## src/rtl/inv_burst_writer.sv

```systemverilog
// Buffers upstream (address, operand) pairs and replays them to the Montgomery
// inverter as one gap-free start/write burst, then tracks busy through ack and completion.
//
// state   | meaning
// IDLE    | empty buffer, waiting for the first pair
// COLLECT | accepting further pairs of the current burst
// ARM     | burst closed, waiting for the inverter to go idle
// ISSUE   | replaying buffer entries with O_START high
// ACK     | waiting for busy to rise, bounded by ACK_TO
// DONE    | waiting for busy to fall
module inv_burst_writer #(
  parameter int DATA_W    = 288,
  parameter int ADDR_W    = 9,
  parameter int MAX_BURST = 16,
  parameter int ACK_TO    = 8
) (
  input  logic              clk,
  input  logic              rst,
  input  logic              S_VALID,
  output logic              S_READY,
  input  logic [ADDR_W-1:0] S_ADDR,
  input  logic [DATA_W-1:0] S_DATA,
  input  logic              S_LAST,
  output logic              O_START,
  output logic [ADDR_W-1:0] O_WADDR,
  output logic [DATA_W-1:0] O_WDATA,
  input  logic              I_BUSY,
  output logic              O_DONE,
  output logic              O_ACK_TIMEOUT
);
  localparam int CW = $clog2(MAX_BURST) + 1;
  localparam int IW = (MAX_BURST > 1) ? $clog2(MAX_BURST) : 1;
  localparam int TW = (ACK_TO > 1) ? $clog2(ACK_TO) : 1;
  localparam logic [CW-1:0] L_MAX     = CW'(MAX_BURST);
  localparam logic [TW-1:0] L_TO_LAST = TW'(ACK_TO - 1);

  typedef enum logic [2:0] {
    ST_IDLE, ST_COLLECT, ST_ARM, ST_ISSUE, ST_ACK, ST_DONE
  } state_t;

  state_t            r_state, w_state_nxt;
  logic [CW-1:0]     r_wcnt, w_wcnt_nxt;
  logic [CW-1:0]     r_rcnt, w_rcnt_nxt;
  logic [TW-1:0]     r_ack_cnt, w_ack_cnt_nxt;
  logic              r_ready, w_ready_nxt;
  logic              r_start, w_start_nxt;
  logic [ADDR_W-1:0] r_waddr, w_waddr_nxt;
  logic [DATA_W-1:0] r_wdata, w_wdata_nxt;
  logic              r_done, w_done_nxt;
  logic              r_to, w_to_nxt;

  logic [ADDR_W-1:0] r_buf_addr [MAX_BURST];
  logic [DATA_W-1:0] r_buf_data [MAX_BURST];

  logic              w_accept;
  logic [CW-1:0]     w_wcnt_inc;
  logic [CW-1:0]     w_rcnt_inc;

  assign w_accept   = S_VALID & r_ready;
  assign w_wcnt_inc = r_wcnt + 1'b1;
  assign w_rcnt_inc = r_rcnt + 1'b1;

  // Buffer contents need no reset: clearing wcnt discards them.
  always_ff @(posedge clk) begin
    if (w_accept) begin
      r_buf_addr[r_wcnt[IW-1:0]] <= S_ADDR;
      r_buf_data[r_wcnt[IW-1:0]] <= S_DATA;
    end
  end

  always_comb begin
    w_state_nxt   = r_state;
    w_wcnt_nxt    = r_wcnt;
    w_rcnt_nxt    = r_rcnt;
    w_ack_cnt_nxt = r_ack_cnt;
    w_start_nxt   = 1'b0;
    w_waddr_nxt   = r_waddr;
    w_wdata_nxt   = r_wdata;
    w_done_nxt    = 1'b0;
    w_to_nxt      = 1'b0;
    case (r_state)
      ST_IDLE, ST_COLLECT: begin
        if (w_accept) begin
          w_wcnt_nxt = w_wcnt_inc;
          if (S_LAST || (w_wcnt_inc == L_MAX)) w_state_nxt = ST_ARM;
          else                                 w_state_nxt = ST_COLLECT;
        end
      end
      ST_ARM: begin
        if (!I_BUSY) begin
          w_state_nxt = ST_ISSUE;
          w_rcnt_nxt  = '0;
        end
      end
      ST_ISSUE: begin
        w_start_nxt = 1'b1;
        w_waddr_nxt = r_buf_addr[r_rcnt[IW-1:0]];
        w_wdata_nxt = r_buf_data[r_rcnt[IW-1:0]];
        w_rcnt_nxt  = w_rcnt_inc;
        if (w_rcnt_inc == r_wcnt) begin
          w_state_nxt   = ST_ACK;
          w_ack_cnt_nxt = '0;
        end
      end
      ST_ACK: begin
        if (I_BUSY) begin
          w_state_nxt = ST_DONE;
        end else if (r_ack_cnt == L_TO_LAST) begin
          w_to_nxt    = 1'b1;
          w_done_nxt  = 1'b1;
          w_wcnt_nxt  = '0;
          w_state_nxt = ST_IDLE;
        end else begin
          w_ack_cnt_nxt = r_ack_cnt + 1'b1;
        end
      end
      ST_DONE: begin
        if (!I_BUSY) begin
          w_done_nxt  = 1'b1;
          w_wcnt_nxt  = '0;
          w_state_nxt = ST_IDLE;
        end
      end
      default: w_state_nxt = ST_IDLE;
    endcase
    w_ready_nxt = (w_state_nxt == ST_IDLE) || (w_state_nxt == ST_COLLECT);
  end

  always_ff @(posedge clk) begin
    if (rst) begin
      r_state   <= ST_IDLE;
      r_wcnt    <= '0;
      r_rcnt    <= '0;
      r_ack_cnt <= '0;
      r_ready   <= 1'b0;
      r_start   <= 1'b0;
      r_waddr   <= '0;
      r_wdata   <= '0;
      r_done    <= 1'b0;
      r_to      <= 1'b0;
    end else begin
      r_state   <= w_state_nxt;
      r_wcnt    <= w_wcnt_nxt;
      r_rcnt    <= w_rcnt_nxt;
      r_ack_cnt <= w_ack_cnt_nxt;
      r_ready   <= w_ready_nxt;
      r_start   <= w_start_nxt;
      r_waddr   <= w_waddr_nxt;
      r_wdata   <= w_wdata_nxt;
      r_done    <= w_done_nxt;
      r_to      <= w_to_nxt;
    end
  end

  assign S_READY       = r_ready;
  assign O_START       = r_start;
  assign O_WADDR       = r_waddr;
  assign O_WDATA       = r_wdata;
  assign O_DONE        = r_done;
  assign O_ACK_TIMEOUT = r_to;

endmodule
```

## config.mk

```make
export PLATFORM = ihp-sg13g2
export DESIGN_NAME = inv_burst_writer
export DESIGN_NICKNAME = d
export VERILOG_FILES = /design/src/rtl/inv_burst_writer.sv
export SDC_FILE = /design/constraint.sdc
export NUM_CORES = 2
export LEC_CHECK = 0
export BUFFER_PORTS_ARGS = -buffer_cell sg13g2_buf_4
export CAP_MARGIN = 5
export CORE_ASPECT_RATIO = 0.8
export CORE_MARGIN = 24
export CORE_UTILIZATION = 57
export CTS_CLUSTER_SIZE = 7
export DETAILED_ROUTE_END_ITERATION = 16
export GPL_TIMING_DRIVEN = 0
export PLACE_DENSITY = 0.77
export SYNTH_ARGS = -nofsm -noshare
export SYNTH_HDL_FRONTEND = slang
export SYNTH_MEMORY_MAX_BITS = 65536
export SYNTH_SLANG_ARGS = --single-unit
```

## constraint.sdc

```tcl
create_clock -name clk -period 1.6 [get_ports clk]
set_input_delay 0.32 -clock clk [delete_from_list [all_inputs] [get_ports clk]]
set_output_delay 0.32 -clock clk [all_outputs]
set_load 0.01 [all_outputs]
```

==> impl_summary.md <==
Outcome
The run finished, with violations left. The checks that failed: max-fanout violations, negative setup slack.

Global route
The global-route Metal2 utilization is 31.7%. Summed over all layers, the global routing overflow is 0. The global-route wire length before repair is 1310 mm. Entering global routing, the biggest net connects 17 pins. The global routing usage on Metal3 is 24.6%. For this run, the total global-route usage over all layers was measured as 14.1%.

The routing layer with the top usage in global route is Metal2. The number of global-route vias before repair is 148507. Global routing consumed, on the Metal4 layer, 0.520% of the routing resources. The initial antenna violation count came to 53.

Finish
Across the whole layout, storage elements account for 0.248 mm^2. The filler cells instantiated in the layout total 26107. The area added between synthesis and finish is 28.8%.

Cells with a size suffix above 1 make up 15.4% of the layout. The final instance count without filler cells is 22492. The number of nets in the finished design is 22748. The total area of multi-input combinational cells is 0.150 mm^2.

Clock tree
The buffer levels on the longest clock path is 5. The root buffer cell is buf_16. Counting the buffers created by CTS gives 922.

After clock tree synthesis, the clock-pin slew on the worst setup and hold paths is 0.02 ns. The clock tree from TritonCTS is done. The clock reaches the later pin of the worst-skew pair after 0.60 ns. The number of H-tree levels is 7. For this design, the sink count on the clock tree is 5069.

Floorplanning
603 I/O pins were placed. The region available for standard cell placement spans 0.734 mm^2. The die height is 818 um. The die width is 1.01 mm. The number of core rows is 202.

The die covers 0.826 mm^2. The initial utilization of the core area, before any placement, comes to 57.4%. The well-tap cell count is 0.

Pwr
Combinational logic is responsible for 4.9% of the overall power. VDD sags by at most 13.0 mV. The register share of total power is 56.0%. The total power density per cell area is 608 mW/mm^2.

The static leakage power is 17300 nW. The clock network burns 39.2% of the power. In this run the power spent charging and discharging nets is 51.1 mW. The internal power contribution is 279 mW.

Of the total power, the share spent switching nets is 15.5%.

Drt
The number of iterations in the first detailed-routing pass is 5. In the routed layout, each cell is associated on average with a via count of 6.17. Once detail routing completed, the nets flagged for antenna violations numbered 0.

After detailed routing, the number of remaining DRC violations is 0. The via count is 138735. In this run, the number of DRC markers left after iteration 0 of detailed routing was 7066. The average wire per standard cell is 42.2 um.

Wires add up to 949 mm.

STA
The number of max-fanout violations in the final report is 4. Setup repair after global routing could not meet its margin everywhere. The smallest clock period supported by the final layout is computed as 1.69 ns.

The number of max-slew violations in the final report was 0. Setup violations remaining at the end of the flow were counted as 203. The final hold violation count was 0. The final clock period utilization by the worst path is 106%. Final hold analysis gives a worst-case slack of 0.312 ns. Headroom to the max-slew limit came out at 86.1%. At the pin with the least slew margin, the transition time is 0.348 ns. The least setup slack across all paths after layout is -0.0925 ns. Clock skew on the completed layout was measured at 0.0220 ns. The peak clock frequency supported by timing is 0.591 GHz.

Min path
The number of cells traversed by the worst hold path is 2. The worst hold path belongs to the class reg2reg.

Critical path
In this run the number of cells on the critical path is 11. The worst setup path is launched from a register. The critical path goes through buf_8 -> buf_1 -> buf_8 -> nand4_1 -> buf_4 -> nor2_1 -> buf_4 -> buf_8 -> buf_4 -> buf_2 -> mux2_1. Following the worst setup path forward leads to its endpoint at r_buf_data[5][175]$_DFFE_PP_. Data arrives at the worst endpoint at 2.14 ns. The worst register-to-register path begins at r_wcnt[2]$_SDFFE_PP0P_. The cell type group with the largest total delay on the critical path is buffers and inverters. The launching instance or port of the critical path is r_wcnt[2]$_SDFFE_PP0P_. The worst-case register-to-register setup slack is -0.09 ns.

The classification of the worst setup path is reg2reg. STA classifies the critical path endpoint as a register. The number of buffers and inverters on the critical path is 8. For this design, the slowest cell found on the critical path is mux2_1. The largest single stage delay on the critical path is 0.24 ns.

The number of cells on the worst reg-to-reg path is 11. STA puts the critical path data required time at 2.05 ns. The capture point of the worst reg-to-reg path is r_buf_data[5][175]$_DFFE_PP_. Along the worst path, the maximum fanout reaches 8.

Synthesis
The mapped cell area is 0.422 mm^2. For this run, the number of Yosys warnings is 1. After synthesis the netlist holds a flip-flop and latch count of 5069. Synthesis handed over a netlist of 14313 instances. The per-instance average area after synthesis is 29.5 um^2. The distinct cell type count of the synthesized netlist is 36. The share of the Yosys chip area taken by registers is 58.9%.

Place
The number of input and output port buffers inserted is 303. After detailed placement, the design holds a cell count of 20884. The wire-length estimate of the detail-placed layout is 695 mm. The congestion estimate from routability-driven global placement came to 0.486. The pre-CTS worst setup slack is -1.01 ns.

Flow run
The max-capacitance violation count is 0.
[power by group through the flow]
stage / Sequential, mW / Combinational [mW] / Clock, mW
global placement: 186 / 13.7 / 0
CTS: 185 / 15.4 / 129
global route: 185 / 17.3 / 134
floorplan: 185 / 11.5 / 0
detailed placement: 186 / 14.4 / 0
finish: 185 / 16.1 / 129
[worst min path at each step]
stage / startpoint / end / slack (ns)
floorplan: r_ack_cnt[2]$_SDFFE_PP0P_ / r_ack_cnt[2]$_SDFFE_PP0P_ / 0.27
global placement: r_ack_cnt[2]$_SDFFE_PP0P_ / r_ack_cnt[2]$_SDFFE_PP0P_ / 0.29
detailed placement: r_ack_cnt[2]$_SDFFE_PP0P_ / r_ack_cnt[2]$_SDFFE_PP0P_ / 0.30
CTS: S_DATA[241] / r_buf_data[15][241]$_DFFE_PP_ / 0.1
global route: S_DATA[17] / r_buf_data[2][17]$_DFFE_PP_ / 0.12
finish: r_ack_cnt[2]$_SDFFE_PP0P_ / r_ack_cnt[2]$_SDFFE_PP0P_ / 0.31
[layout make-up]
type | instances | share of cell area (%)
Buffer | 1660 | 5.47
Timing Repair Buffer | 2154 | 6.31
Clock buffer | 966 | 8.07
Antenna cell | 3 | 0.00301
Tie cell | 5069 | 6.77
Sequential cell | 5069 | 45.7
Clock inverter | 1 | 0.00100
Inverter | 11 | 0.0147
Multi-Input combinational cell | 7559 | 27.7
[Yosys cell counts]
cell      instances  area (um^2)
a21oi_1         311         2820
a221oi_1          2         29.0
a22oi_1         300         3250
and2_1            6         54.4
and3_1            4         50.8
and4_1            2         29.0
buf_1           697         5060
buf_16           81         3670
buf_2           218         1980
buf_4           288         4180
buf_8           389         9180
dfrbpq_1       5069       248000
inv_1             9         49.0
inv_2             1         7.26
inv_4             1         10.9
mux2_1         5049        91600
mux4_1         1188        45300
nand2_1          11         79.8
nand2_2           3         32.7
nand2b_1          6         54.4
nand3_1           6         54.4
nand3b_1          3         38.1
nand4_1           4         43.5
nor2_1           23          167
nor2_2            2         21.8
nor2b_1         300         2720
nor2b_2           1         12.7
nor3_1            8         72.6
nor3_2            4         65.3
nor4_1            4         43.5
o21ai_1         312         2830
or2_1             2         18.1
or3_1             2         25.4
tiehi             1         7.26
xnor2_1           5         72.6
xor2_1            1         14.5
[timing repair]
| action | CTS | global route |
|---|---|---|
| setup endpoints to repair | 4508 | 3535 |
| hold buffers | 302 | 0 |
| hold endpoints to repair | 2387 | 0 |
| cloned | 0 | 0 |
| setup buffers | 134 | 220 |
| gates resized for setup | 1439 | 1169 |
| pin swaps | 12 | 78 |
[layout by cell type, fill, tap and decap left out, types with 9 or more instances in the layout]
cell type	count
nor2b_1	183
buf_1	1213
mux4_1	1188
a22oi_1	300
buf_4	732
mux2_1	5047
dlygate4sd3_1	302
buf_16	1386
nand2_1	9
nor2b_2	118
nor2_2	9
o21ai_1	312
tiehi	5069
buf_8	704
inv_1	9
nor2_1	16
a21oi_1	264
dfrbpq_1	5064
a21oi_2	47
buf_2	443
[per-stage QoR]
step           power, mW  setup TNS (ns)  utilization [%]  cell area (um^2)
6_report             330           -3.23             74.0            543000
3_3_place_gp         199         -231.27             63.1            463000
5_1_grt              336         -104.27             74.0            543000
2_1_floorplan        196               0                -            459000
4_1_cts              329         -145.47             72.3            531000
3_5_place_dp         200        -1582.20             64.2            472000
[worst register-to-register path, delay by kind of cell (launching register included)]
family                 cells  stage delay (ns)
buffers and inverters      8             0.97
flip-flops                 1             0.18
multiplexers               1             0.24
AND/OR/NAND/NOR            2             0.18
[registers in the layout, indices dropped and copies added, names as in the netlist, 3 cells and up]
name and cells:
r_ack_cnt 3, O_WADDR 9, O_WDATA 288, r_buf_addr 144
r_wcnt 5, r_buf_data 4608, r_rcnt 5, r_state 3
[routing by layer]
layer / share of wire (%) / routed length, um
Metal2: 50 / 474000
Metal4: 3.0 / 28200
Metal3: 47 / 446000
Metal5: 0.088 / 831
[cell families after synthesis]
family | synth area share [%]
multiplexers | 32.4
other | 0.00172
buffers and inverters | 5.72
XOR/XNOR | 0.0206
flip-flops | 58.9
AND/OR/NAND/NOR | 0.850
AO/OA/AOI/OAI | 2.12
Power figures use the tool's default switching activity.
